==> src/rtl/axis_skid_pipeline.sv <==
// axis_skid_pipeline: chain of N_STAGES full-throughput skid-buffer stages for an
// AXI-Stream carrying {data, dest, user, tlast}. Every stage registers its upstream
// ready, so the ready path is broken at each stage without losing or duplicating beats.
// Optional feature: define AXIS_SKID_PIPELINE_OCCUPANCY_EN to add the `occupancy` port,
// a registered count of beats currently held in the block.
module axis_skid_pipeline #(
  parameter int unsigned DATA_WIDTH = 32,
  parameter int unsigned DEST_WIDTH = 32,
  parameter int unsigned USER_WIDTH = 32,
  parameter int unsigned N_STAGES   = 1
) (
  input  logic                  clock,
  input  logic                  reset,
  // upstream stream
  input  logic                  in_valid,
  output logic                  in_ready,
  input  logic [DATA_WIDTH-1:0] in_data,
  input  logic [DEST_WIDTH-1:0] in_dest,
  input  logic [USER_WIDTH-1:0] in_user,
  input  logic                  in_tlast,
  // downstream stream
  output logic                  out_valid,
  input  logic                  out_ready,
  output logic [DATA_WIDTH-1:0] out_data,
  output logic [DEST_WIDTH-1:0] out_dest,
  output logic [USER_WIDTH-1:0] out_user,
  output logic                  out_tlast
`ifdef AXIS_SKID_PIPELINE_OCCUPANCY_EN
  ,
  output logic [$clog2(2*N_STAGES+1)-1:0] occupancy
`endif
);

  localparam int unsigned PW = DATA_WIDTH + DEST_WIDTH + USER_WIDTH + 1;

  typedef enum logic [1:0] {
    StEmpty = 2'd0,  // main and skid empty
    StBusy  = 2'd1,  // main holds a beat
    StFull  = 2'd2   // main and skid both hold beats
  } stage_state_e;

  if (N_STAGES < 1) begin : g_bad_stages
    $error("axis_skid_pipeline: N_STAGES must be at least 1");
  end

  // Per-stage handshake as seen from the stage's upstream side.
  logic [N_STAGES-1:0]         st_valid;
  logic [N_STAGES-1:0]         st_ready;
  logic [N_STAGES-1:0][PW-1:0] st_pl;

  logic armed_q;

  // Holds in.ready low until the first clock edge after reset is released.
  always_ff @(posedge clock or negedge reset) begin
    if (!reset) begin
      armed_q <= 1'b0;
    end else begin
      armed_q <= 1'b1;
    end
  end

  for (genvar k = 0; k < N_STAGES; k++) begin : g_stage
    logic          up_v;
    logic [PW-1:0] up_d;
    logic          dn_r;
    logic          gate;
    logic          acc;
    logic          take;
    logic [PW-1:0] m_q;
    logic [PW-1:0] s_q;
    stage_state_e  state_q;
    stage_state_e  state_d;

    if (k == 0) begin : g_first
      assign up_v = in_valid;
      assign up_d = {in_data, in_dest, in_user, in_tlast};
      assign gate = armed_q;
    end else begin : g_mid
      assign up_v = st_valid[k-1];
      assign up_d = st_pl[k-1];
      assign gate = 1'b1;
    end

    if (k == N_STAGES - 1) begin : g_last
      assign dn_r = out_ready;
    end else begin : g_inner
      assign dn_r = st_ready[k+1];
    end

    assign acc  = up_v & st_ready[k];
    assign take = st_valid[k] & dn_r;

    // Stage state register.
    always_ff @(posedge clock or negedge reset) begin
      if (!reset) begin
        state_q <= StEmpty;
      end else begin
        state_q <= state_d;
      end
    end

    // Next-state: acc fills, take drains; both together keep occupancy steady.
    always_comb begin
      state_d = state_q;
      unique case (state_q)
        StEmpty: if (acc) state_d = StBusy;
        StBusy: begin
          if (acc && !take) begin
            state_d = StFull;
          end else if (!acc && take) begin
            state_d = StEmpty;
          end
        end
        StFull:  if (take) state_d = StBusy;
        default: state_d = StEmpty;
      endcase
    end

    // Moore outputs: ready and valid come straight from the state register.
    always_comb begin
      st_valid[k] = (state_q != StEmpty);
      st_ready[k] = (state_q != StFull) & gate;
    end

    // Payload registers: main loads from upstream or from skid, skid catches overflow.
    always_ff @(posedge clock or negedge reset) begin
      if (!reset) begin
        m_q <= '0;
        s_q <= '0;
      end else if (state_q == StFull) begin
        if (take) begin
          m_q <= s_q;
        end
      end else if (acc) begin
        if (state_q == StEmpty || take) begin
          m_q <= up_d;
        end else begin
          s_q <= up_d;
        end
      end
    end

    assign st_pl[k] = m_q;
  end

  assign in_ready  = st_ready[0];
  assign out_valid = st_valid[N_STAGES-1];
  assign {out_data, out_dest, out_user, out_tlast} = st_pl[N_STAGES-1];

`ifdef AXIS_SKID_PIPELINE_OCCUPANCY_EN
  localparam int unsigned OW = $clog2(2*N_STAGES+1);

  logic [OW-1:0] occ_q;
  logic          in_acc;
  logic          out_take;

  assign in_acc   = in_valid & in_ready;
  assign out_take = out_valid & out_ready;

  // Beat count: +1 on accept, -1 on take, unchanged when both happen.
  always_ff @(posedge clock or negedge reset) begin
    if (!reset) begin
      occ_q <= '0;
    end else begin
      unique case ({in_acc, out_take})
        2'b10:   occ_q <= occ_q + 1'b1;
        2'b01:   occ_q <= occ_q - 1'b1;
        default: occ_q <= occ_q;
      endcase
    end
  end

  assign occupancy = occ_q;
`endif

endmodule

==> config.mk <==
export PLATFORM = ihp-sg13g2
export DESIGN_NAME = axis_skid_pipeline
export DESIGN_NICKNAME = d
export VERILOG_FILES = /design/src/rtl/axis_skid_pipeline.sv
export SDC_FILE = /design/constraint.sdc
export NUM_CORES = 1
export LEC_CHECK = 0
export BUFFER_PORTS_ARGS = -buffer_cell sg13g2_buf_2
export CORE_MARGIN = 18
export CORE_UTILIZATION = 32
export DETAILED_ROUTE_END_ITERATION = 16
export PLACE_DENSITY_LB_ADDON = 0.12
export SYNTH_ARGS = -nofsm -noshare
export SYNTH_HDL_FRONTEND = slang
export SYNTH_SLANG_ARGS = --single-unit
==> constraint.sdc <==
create_clock -name clock -period 1.85 [get_ports clock]
set_clock_uncertainty 0.2 [all_clocks]
set_input_delay 0.0925 -clock clock [delete_from_list [all_inputs] [get_ports clock]]
set_output_delay 0.0925 -clock clock [all_outputs]
set_load 0.01 [all_outputs]
---- Word level (Yosys, flattened, before mapping) ----
Index checks and enable logic that the tools add are counted.
storage, ports and cells
  bits in registers ....................... 197
  input bits .............................. 101
  output and inout port bits .............. 99
  word-level logic and storage cells ...... 36
operators by class
  equal/unequal tests ..................... 6
  muxes and demuxes ....................... 9
  bitwise operators ....................... 5
  reduce and logical (&&, ||, !) cells .... 12
operators with widths
  operator                                                          number
  97-bit two-way mux                                                4
  3-bit AND reduction                                               3
  2-bit two-way mux                                                 4
  2-bit != test (second input constant)                             3
  2-bit one-hot mux with 3 select lines                             1
  2-bit nonzero test                                                3
  1-bit bitwise AND                                                 3
  3-bit != test (second input constant)                             1
  2-bit by 1-bit == test with 1-bit output (second input constant)  1
  2-bit == test (second input constant)                             1
  1-bit logical AND                                                 2
  1-bit zero test                                                   2
  2-bit zero test                                                   1
  1-bit NOT                                                         2
  1-bit logical OR                                                  1

---- Depth between registers and ports, before layout ----
Gate-level depths: netlist (run 1).
  depth in word-level cells ............... 8
  gate-level depth with buffers ........... 8
  gate-level depth less buffers ........... 4

---- Least setup slack after synthesis (run 1) ----
No wires, ideal clock.
  path kind ............................... reg-to-reg
  start ................................... reg g_stage[0].state_q[1]
  end ..................................... reg g_stage[0].m_q[66]
  library setup time ...................... 122 ps
  data arrival time ....................... 936 ps
  data required time ...................... 1528 ps
  slack ................................... 592 ps
  cell stages (with the launch flop) ...... 9
  path buffers ............................ 4
  clock period less this slack ............ 1258 ps
  path through ............................ dfrbpq_1 > nor2b_2 > buf_8 > and2_1 > nor3_2 > buf_8 > buf_16 > buf_8 > mux2_1
between the ends
  word-level cells in the longest chain between the ends .. 5
  elaborated cells on any way between the ends .. 13
  those cells by class .................... eq/ne (3); mux (1); bitwise (3); reduce/logical (6)
RTL lines
  what                                                          line      source
  from (decl)                                                   71        stage_state_e state_q;
  from (signal assigned)                                        96        state_q <= StEmpty;
  from (signal assigned)                                        98        state_q <= state_d;
  2-bit != test / 2-bit nonzero test (equally long branches)    122, 121
  1-bit bitwise AND (on tied branches)                          122, 91
  1-bit bitwise AND / 1-bit logical OR (equally long branches)  90, 135
  2-bit nonzero test (no line)                                  -
  3-bit AND reduction (no line)                                 -
  to (signal assigned)                                          132       m_q <= s_q;
  to (signal assigned)                                          136       m_q <= up_d;
  to (decl)                                                     69        logic [PW-1:0] m_q;
Parallel ways exist; a longest one is shown, timed or not.
A chain may end at the register's enable or synchronous reset.

---- Worst setup path after layout (run 1) ----
  start ................................... reg g_stage[0].state_q[1]
  end ..................................... reg g_stage[0].m_q[16]
The elaborated chain is that of the path after synthesis.

==> qor.txt, run 1 <==
Status: finished, violations left
Failing checks: max-fanout violations
Final hold violations: 0
Fraction of layout cells with a size suffix above 1: 28.18%
Initial antenna violation count: 0
WL/cell: 32.88 µm
Worst-Margin Slew: 0.2733 ns
Metal4 wire len: 10 µm
CTS Buf Count: 49
Ys Warns: 1
Mapped Cells: 539
Final Core Density: 43.08%
Die area: 65,970 µm²
Number of global-route vias before repair: 6,400
Critical Path Source Type: flip-flop
Share of Yosys cell area claimed by the top area cell type: 61.83%
Max-fanout violation count: 1
Clock latency at the later pin of the worst-skew pair: 0.37 ns
Synthesis-to-layout area growth: 33.34%
Total number of vias: 5,406
Relative slew slack: 89.10%
Register area share after synthesis: 61.83%
CTS tree: done
Pin count of the biggest net entering global routing: 17
Synth area leader: dfrbpq_1
Clk root buf: buf_8
Req. time, crit path: 1.90 ns
R2r setup slk: 0.30 ns
Fin nets: 1,049
Global placement routability congestion: 0.5324
First-pass GRT wire length: 47.47 mm
Hold path cells: 3
PD cells: 669.1 nW/µm²
VDD IR max: 8042 µV
Cts repair resizes: 0
Critical path peak fanout: 8
Max Cap Viol: 0
Tap cell count: 0
Unrepaired setup endpoints after global routing: no
Arrival @ worst endpoint: 1.60 ns
DRT Metal2 WL: 16.46 mm
CP Capture Type: flip-flop
GRT Overall Usage: 6.262%
Rows: 58
Final min period: 1.550 ns
Pre-CTS WS: 0.2683 ns
Drt first pass iters: 4
Via/cell ratio: 5.685
Net Count, Synth: 640
Top post-synthesis cells by area: dfrbpq_1 62%, mux2_1 34%, buf_8 1.7%
Max Slew Vio Count: 0
DRC: 0
Maximum clock rate: 645.1 MHz
Die Wd: 256.8 µm
Synth Cell Area: 15,610 µm²
I/O Buffers: 199
Post-Route Setup TNS: 0 ns
Post-DP HPWL: 23.70 mm
Lkg Pwr: 1.902 µW
Post-route worst setup slack: 0.2998 ns
R2R depth: 6
Die Y: 256.8 µm
Comb power frac: 14.6%
Initial cell density of the core: 32.31%
Net Sw Power: 2512 µW
Final setup violation count: 0
CORE AREA: 48,300 µm²
Cell variety after synth: 21
Sw Ratio: 18.04%
Metal3 wire len: 14.79 mm
WS Path Type: reg2reg
Clk sinks: 197
Flops & latches, synth: 197
CTS clock-pin slew for the worst setup and hold paths: 0.03 ns
Int Power: 11,410 µW
Antenna Cells: 0
Drt initial violations: 129
Part of the power in the clock network: 28.0%
Deepest clock path buffer count: 3
Tcrit/Tclk final: 83.79%
Worst hold path class: in2reg
Post-DRT Antenna Nets: 0
IO Count: 200
Sequential share of power: 57.4%
DRT Wirelength: 31.27 mm
Remaining global-route overflow: 0
Max H-tree Level: 5
Mean Syn Cell Area: 28.96 µm²
worst max-delay path, cell delays in order (launching register included):
cell and delay [ns]:
dfrbpq_1 0.21, nor2b_2 0.15, buf_2 0.15, buf_1 0.16, buf_1 0.22, mux2_1 0.21, mux2_1 0.12
logic make-up after synthesis:
family	Yosys count	share of synthesized area, %
AO/OA/AOI/OAI	3	0.1744
buffers and inverters	34	3.302
flip-flops	197	61.83
multiplexers	291	33.83
other	1	0.04650
AND/OR/NAND/NOR	13	0.8138
per-stage QoR:
step	hold WS, ns	instances	instance area [µm²]	total power [µW]
2_1_floorplan	-0.05478	539	15610	9068
3_3_place_gp	0.04326	796	17630	9948
3_5_place_dp	0.04378	796	17630	9989
4_1_cts	0.05292	951	20810	14070
5_1_grt	0.04482	951	20810	14510
6_report	0.08675	951	20810	13920
area by class of cell:
cell class                      count  area (µm²)
Clock inverter                      5       27.22
Timing Repair Buffer              391        4182
Clock buffer                       49        1504
Fill cell                        2763       27490
Multi-Input combinational cell    307        5434
Inverter                            1       5.443
Sequential cell                   197        9651
Tie cell                            1       7.258
Yosys cell counts:
cell and instances:
a21oi_1 2, and2_1 1, and3_1 1, buf_1 7
buf_16 1, buf_2 9, buf_4 5, buf_8 11
dfrbpq_1 197, inv_1 1, mux2_1 291, nand2_1 2
nor2_1 3, nor2b_1 1, nor2b_2 1, nor3_1 1
nor3_2 1, o21ai_1 1, or2_1 1, or3_1 1
tiehi 1
state kept, by name, summed over array words and instances, names as in the netlist:
signal           count
g_stage.m_q         97
g_stage.s_q         97
g_stage.state_q      2
armed_q              1
what timing repair did:
action                    CTS  global route
hold endpoints to repair  210             0
setup buffers               0             0
hold buffers              101             0
cell usage in the layout, fill, tap and decap left out, types with 2 or more instances in the layout:
master,n
a21oi_1,2
buf_1,73
buf_16,16
buf_2,214
buf_8,35
dfrbpq_1,197
dlygate4sd3_1,101
inv_1,6
mux2_1,291
nand2_1,2
nor2_1,3
per-layer routing:
layer / part of all wire (%) / track usage, %
Metal2: 53 / 14.58
Metal3: 47 / 10.82
Metal4: 0.032 / 0
Metal5: 0 / 0
power by group through the flow:
stage	clock network, µW	registers, µW	logic (µW)
4_1_cts	3980	8010	2080
2_1_floorplan	0	8020	1050
5_1_grt	4180	8120	2210
6_report	3890	8000	2040
3_3_place_gp	0	8020	1920
3_5_place_dp	0	8040	1950
worst paths after layout:
check	from	to
max reg2reg	g_stage[0].state_q[1]$_DFFE_PN0P_	g_stage[0].m_q[16]$_DFFE_PN0P_
max in group asynchronous	reset	g_stage[0].m_q[32]$_DFFE_PN0P_
min	in_tlast	g_stage[0].s_q[0]$_DFFE_PN0P_
min in group asynchronous	reset	g_stage[0].s_q[78]$_DFFE_PN0P_
max	g_stage[0].state_q[1]$_DFFE_PN0P_	g_stage[0].m_q[16]$_DFFE_PN0P_
min reg2reg	g_stage[0].m_q[46]$_DFFE_PN0P_	g_stage[0].m_q[46]$_DFFE_PN0P_
No activity file was read; power rests on OpenSTA's default activity.
==> inputs of run 2 (changes only) <==
==> constraint.sdc (replaced) <==
create_clock -name clock -period 1.3 [get_ports clock]
set_clock_uncertainty 0.2 [all_clocks]
set_input_delay 0.065 -clock clock [delete_from_list [all_inputs] [get_ports clock]]
set_output_delay 0.065 -clock clock [all_outputs]
set_load 0.01 [all_outputs]
==> run 2 against run 1 <==
  * The flow still finishes with violations (max-fanout violations)
  * Sequential power rose by 43%
  * Via count rose by 2.7%
  * Wire length rose by 2.3%
  * Design area rose by 5.8%
  * Global-route usage rose by 0.18 points
  * Sequential share of layout area fell by 2.5 points
  * Clock-buffer cell count did not move
  * Largest power group unchanged
  * Register-to-register slack got worse by 0.30 ns
  * Die area did not move
==> qor.txt, run 2 (synthesized netlist as in run 1, its figures left out) <==
Status: finished, violations left
Failing checks: max-fanout violations
I/O Buffers: 199 (unchanged)
Total number of vias: 5,554 (+2.7%)
Req. time, crit path: 1.35 ns (-0.55 ns)
Number of global-route vias before repair: 6,508 (+1.7%)
CORE AREA: 48,300 µm² (unchanged)
Lkg Pwr: 1.867 µW (-1.8%)
Total Power: 20,110 µW (+44%)
IO Count: 200 (unchanged)
R2r endpoint: g_stage[0].m_q[84]$_DFFE_PN0P_
Tcrit/Tclk final: 99.77% (+16 points)
Die Y: 256.8 µm (unchanged)
Max H-tree Level: 5 (unchanged)
Antenna Cells: 0 (unchanged)
Sequential share of power: 56.6% (-0.8 points)
Most common cell after layout, fill and taps aside: mux2_1
Worst r2r src: g_stage[0].state_q[1]$_DFFE_PN0P_
Placed Cells: 806 (+1.3%)
Final min period: 1.297 ns (-0.2532 ns)
Clk sinks: 197 (unchanged)
Comb power frac: 15.8% (+1.2 points)
DRC: 0 (unchanged)
Clock latency at the later pin of the worst-skew pair: 0.37 ns (about the same)
Critical Path Source Type: flip-flop
Net Sw Power: 3629 µW (+44%)
Worst hold path class: in2reg
Max-fanout violation count: 1 (unchanged)
R2R depth: 7 (+1)
R2r setup slk: 0.003 ns (-0.30 ns)
Deepest clock path buffer count: 3 (unchanged)
VDD IR max: 16,320 µV (+100%)
Drt first pass iters: 4 (unchanged)
Clk root buf: buf_8
Post-DP HPWL: 24.22 mm (+2.2%)
Unrepaired setup endpoints after global routing: yes
Max Cap Viol: 0 (unchanged)
Post-DRT Antenna Nets: 0 (unchanged)
CTS clock-pin slew for the worst setup and hold paths: 0.03 ns (about the same)
Synthesis-to-layout area growth: 41.11%
Hold Path End: g_stage[0].s_q[77]$_DFFE_PN0P_
Critical path peak fanout: 8 (unchanged)
Part of the power in the clock network: 27.6% (-0.4 points)
Max Slew Vio Count: 0 (unchanged)
GRT Overall Usage: 6.442% (+0.18 points)
Relative slew slack: 90.70% (+1.6 points)
Post-Route Setup TNS: 0 ns (unchanged)
Int Power: 16,480 µW (+44%)
Drt initial violations: 180 (+40%)
Worst-Margin Slew: 0.2333 ns (-0.04004 ns)
Maximum clock rate: 771.0 MHz (+20%)
Initial cell density of the core: 32.31% (unchanged)
CTS tree: done
Final hold violations: 0 (unchanged)
Arrival @ worst endpoint: 1.35 ns (-0.25 ns)
WS Path Type: reg2reg
Hold path cells: 3 (unchanged)
CTS Buf Count: 49 (unchanged)
PD cells: 913.2 nW/µm² (+36%)
Top Registers: g_stage.m_q x97, g_stage.s_q x97, g_stage.state_q x2
Via/cell ratio: 5.708 (+0.41%)
First-pass GRT wire length: 48.56 mm (+2.3%)
DRT Wirelength: 31.98 mm (+2.3%)
Sw Ratio: 18.04% (about the same)
Hold_sp: in_data[12]
Fill count: 2,660 (-3.7%)
Remaining global-route overflow: 0 (unchanged)
Initial antenna violation count: 0 (unchanged)
Final setup violation count: 0 (unchanged)
WL/cell: 32.86 µm (about the same)
CP Capture Type: flip-flop
Fin cells: 973 (+2.3%)
Fraction of layout cells with a size suffix above 1: 34.12% (+5.9 points)
Most frequent cells in the layout: 291 x mux2_1, 213 x buf_2, 194 x dfrbpq_1
Die area: 65,970 µm² (unchanged)
Rows: 58 (unchanged)
Hold Slack: 0.05502 ns (-0.03173 ns)
Die Wd: 256.8 µm (unchanged)
Fin nets: 1,071 (+2.1%)
Global placement routability congestion: 0.5391 (+1.3%)
Pin count of the biggest net entering global routing: 17 (unchanged)
Tap cell count: 0 (unchanged)
[run 2: cell types whose count changed in the layout (fill, tap and decap cells not counted), moves of 3 or more]
cell,delta
dfrbpq_2,+3
buf_4,+10
buf_8,+42
buf_16,+7
dfrbpq_1,-3
buf_1,-37
[run 2: layer usage]
metal,part of all wire [%],routed length [µm],up-vias,GRT usage (%)
Metal3,48,15330,7,11.15
Metal1,-,-,2967,-
Metal4,0.38,123,0,0
Metal5,0,0,-,0
Metal2,52,16520,2580,14.97
[run 2: critical path, stage by stage, from the launching register on]
cell	delay (ns)
dfrbpq_2	0.19
nor2b_2	0.09
and2_1	0.09
nor3_2	0.14
buf_8	0.15
buf_8	0.09
buf_16	0.07
mux2_1	0.15
[run 2: final cells by class]
| class | count | area (µm²) | area share (%) |
|---|---|---|---|
| flip-flops and latches | 197 | 9656 | 43.85 |
| repair buffers | 413 | 5374 | 24.40 |
| tie cells | 1 | 7.258 | 0.03295 |
| clock inverters | 5 | 27.22 | 0.1236 |
| multi-input cells | 307 | 5449 | 24.74 |
| clock buffers | 49 | 1504 | 6.830 |
| inverters | 1 | 5.443 | 0.02472 |
[run 2: how the worst max path moves through the flow]
stage	endpoint	depth (start not counted)	start	slack [ns]
CTS	g_stage[0].m_q[5]$_DFFE_PN0P_	7	g_stage[0].state_q[1]$_DFFE_PN0P_	-0.03
global route	g_stage[0].m_q[84]$_DFFE_PN0P_	7	g_stage[0].state_q[1]$_DFFE_PN0P_	-0.06
global placement	g_stage[0].m_q[16]$_DFFE_PN0P_	6	g_stage[0].state_q[0]$_DFFE_PN0P_	-0.02
finish	g_stage[0].m_q[84]$_DFFE_PN0P_	7	g_stage[0].state_q[1]$_DFFE_PN0P_	0.003
detailed placement	g_stage[0].m_q[84]$_DFFE_PN0P_	7	g_stage[0].state_q[0]$_DFFE_PN0P_	-0.23
floorplan	g_stage[0].m_q[66]$_DFFE_PN0P_	8	g_stage[0].state_q[1]$_DFFE_PN0P_	0.04
[run 2: what timing repair did]
action / CTS / global route
pin swaps: 2 / 6
setup buffers: 5 / 8
hold endpoints to repair: 220 / 14
setup endpoints to repair: 158 / 131
resized for setup: 28 / 40
hold buffers: 102 / 1
[run 2: stage by stage]
step	cell area, µm²	setup slack (ns)	util [%]
after global routing	22020	-0.05595	45.59
after floorplan	15610	0.04249	-
final	22020	0.002945	45.59
after CTS	21640	-0.03379	44.79
after global placement	18190	-0.01658	37.65
after detailed placement	18200	-0.2268	37.68
[run 2: power groups by stage]
stage	combinational [µW]	clock (µW)	sequential (µW)
floorplan	1490	0	11400
global placement	2830	0	11400
detailed placement	2880	0	11400
CTS	3130	5670	11400
global route	3430	5920	11600
finish	3180	5550	11400
==> inputs of run 3 (changes only) <==
--- a/config.mk
+++ b/config.mk
@@ -10,6 +10,7 @@
 export CORE_UTILIZATION = 32
 export DETAILED_ROUTE_END_ITERATION = 16
 export PLACE_DENSITY_LB_ADDON = 0.12
+export RECOVER_POWER = 100
 export SYNTH_ARGS = -nofsm -noshare
 export SYNTH_HDL_FRONTEND = slang
 export SYNTH_SLANG_ARGS = --single-unit
==> run 3 against run 2 <==
  * The flow still finishes with violations (max-fanout violations)
  * Core utilization decreased by 0.64 points
  * Global-route usage unchanged
  * Die area unchanged
  * Critical path depth unchanged
  * Power decreased by 1.0%
  * Register-to-register slack about the same
  * Non-clock buffer count unchanged
  * Largest cell class unchanged
  * Highest routed layer unchanged
==> qor.txt, run 3 (synthesized netlist as in run 1, its figures left out) <==
VDD IR max: 16,330 µV (about the same)
Tap cell count: 0 (unchanged)
GRT Overall Usage: 6.442% (unchanged)
Crit path largest cell delay: 0.19 ns (about the same)
Max H-tree Level: 5 (unchanged)
Die Y: 256.8 µm (unchanged)
Rows: 58 (unchanged)
Lkg Pwr: 1.869 µW (+0.13%)
Worst hold path class: in2reg
CP dominant cell by count: buf_8
Most common cell after layout, fill and taps aside: mux2_1
DRC: 0 (unchanged)
Total Power: 19,910 µW (-1.0%)
Clock latency at the later pin of the worst-skew pair: 0.37 ns (about the same)
Via/cell ratio: 5.726 (+0.31%)
R2R depth: 7 (unchanged)
Fin cells: 973 (unchanged)
Failing checks: max-fanout violations
Metal4 wire len: 15 µm (-88%)
Critical Path Slowest Stage Cell: dfrbpq_2
Die Wd: 256.8 µm (unchanged)
Fraction of layout cells with a size suffix above 1: 22.92% (-11 points)
Relative slew slack: 90.22% (-0.48 points)
Clk root buf: buf_8
Initial antenna violation count: 0 (unchanged)
Critical-path cell list: nor2b_2 -> and2_1 -> nor3_2 -> buf_8 -> buf_8 -> buf_16 -> mux2_1
Status: finished, violations left
R2r setup slk: 0.003 ns (about the same)
Drt first pass iters: 4 (unchanged)
R2r endpoint: g_stage[0].m_q[84]$_DFFE_PN0P_
Critical path origin: g_stage[0].state_q[1]$_DFFE_PN0P_
Antenna Cells: 0 (unchanged)
Placed inst area: 18,200 µm² (unchanged)
Pin count of the biggest net entering global routing: 17 (unchanged)
I/O Buffers: 199 (unchanged)
IO Count: 200 (unchanged)
Crit path capture: g_stage[0].m_q[84]$_DFFE_PN0P_
CTS Buf Count: 49 (unchanged)
Worst-Margin Slew: 0.2452 ns (+0.01192 ns)
Fin nets: 1,071 (unchanged)
Max Cap Viol: 0 (unchanged)
Top Registers: g_stage.m_q x97, g_stage.s_q x97, g_stage.state_q x2
First-pass GRT wire length: 48.56 mm (unchanged)
Total number of vias: 5,571 (+0.31%)
Final setup violation count: 0 (unchanged)
WL/cell: 32.82 µm (-0.13%)
Unrepaired setup endpoints after global routing: yes
WS Path Type: reg2reg
Initial cell density of the core: 32.31% (unchanged)
Die area: 65,970 µm² (unchanged)
Number of global-route vias before repair: 6,508 (unchanged)
Drt initial violations: 187 (+3.9%)
Critical Path Source Type: flip-flop
Clk sinks: 197 (unchanged)
Final min period: 1.297 ns (+0.0004388 ns)
Post-DP HPWL: 24.22 mm (unchanged)
Post-DRT Antenna Nets: 0 (unchanged)
Remaining global-route overflow: 0 (unchanged)
Global placement routability congestion: 0.5391 (unchanged)
Cell area after layout: 21,710 µm² (-1.4%)
Most frequent cells in the layout: 291 x mux2_1, 194 x dfrbpq_1, 145 x buf_1
DRT Wirelength: 31.94 mm (-0.13%)
Worst r2r src: g_stage[0].state_q[1]$_DFFE_PN0P_
CORE AREA: 48,300 µm² (unchanged)
Metal3 wire len: 15.31 mm (-0.11%)
Max-fanout violation count: 1 (unchanged)
Req. time, crit path: 1.35 ns (about the same)
CTS tree: done
Max Slew Vio Count: 0 (unchanged)
Maximum clock rate: 770.7 MHz (about the same)
PD cells: 916.8 nW/µm² (+0.39%)
Critical path peak fanout: 8 (unchanged)
CTS clock-pin slew for the worst setup and hold paths: 0.03 ns (about the same)
Deepest clock path buffer count: 3 (unchanged)
Tcrit/Tclk final: 99.81% (about the same)
CP Capture Type: flip-flop
DRT Metal2 WL: 16.61 mm (+0.51%)
Final hold violations: 0 (unchanged)
Synthesis-to-layout area growth: 39.12%
Placed Cells: 806 (unchanged)
Arrival @ worst endpoint: 1.35 ns (about the same)
## run 3: per-layer routing
layer	part of all wire [%]	global-route usage, %
Metal4	0.047	0
Metal5	0	0
Metal3	48	11.15
Metal2	52	14.97
## run 3: how the worst min path moves through the flow
stage,startpoint,end,slack (ns),depth (start not counted)
6_report,in_data[12],g_stage[0].s_q[77]$_DFFE_PN0P_,0.05,3
5_1_grt,in_data[14],g_stage[0].s_q[79]$_DFFE_PN0P_,0.02,3
4_1_cts,out_ready,g_stage[0].s_q[29]$_DFFE_PN0P_,-0.14,4
3_5_place_dp,out_ready,g_stage[0].state_q[1]$_DFFE_PN0P_,0.02,2
3_3_place_gp,out_ready,g_stage[0].state_q[1]$_DFFE_PN0P_,0.02,2
2_1_floorplan,out_ready,g_stage[0].state_q[1]$_DFFE_PN0P_,-0.08,1
## run 3: worst max-delay path, delay by kind of cell (launching register included)
| kind | cells | cell delay (ns) |
|---|---|---|
| multiplexers | 1 | 0.15 |
| flip-flops | 1 | 0.19 |
| buffers and inverters | 3 | 0.31 |
| AND/OR/NAND/NOR | 3 | 0.32 |
## run 3: through the flow
stage / hold WS, ns / setup slack [ns] / setup TNS (ns) / utilization, %
after floorplan: -0.08228 / 0.04249 / 0 / -
after global placement: 0.01577 / -0.01658 / -0.3053 / 37.65
after detailed placement: 0.02341 / -0.2268 / -6.501 / 37.68
after CTS: -0.1362 / -0.03379 / -0.7093 / 44.79
after global routing: 0.01890 / -0.05596 / -1.099 / 44.95
final: 0.05386 / 0.002506 / 0 / 44.95
## run 3: what timing repair did
action | in CTS | in global routing
hold buffers | 102 | 1
setup buffers | 5 | 8
gates resized for setup | 28 | 40
endpoints found under the setup margin | 158 | 131
endpoints found under the hold margin | 220 | 14
pin swaps | 2 | 6
## run 3: area by class of cell
| type | count | area, µm² |
|---|---|---|
| fill | 2715 | 26590 |
| sequential | 197 | 9656 |
| multi-input combinational | 307 | 5449 |
| timing repair buffer | 413 | 5064 |
| clock buffer | 49 | 1504 |
| clock inverter | 5 | 27.22 |
| tie | 1 | 7.258 |
| inverter | 1 | 5.443 |
## run 3: power by group
part | switching [µW] | internal, µW
sequential | 647 | 10700
combinational | 1080 | 1910
clock | 1880 | 3660
total | 3610 | 16300
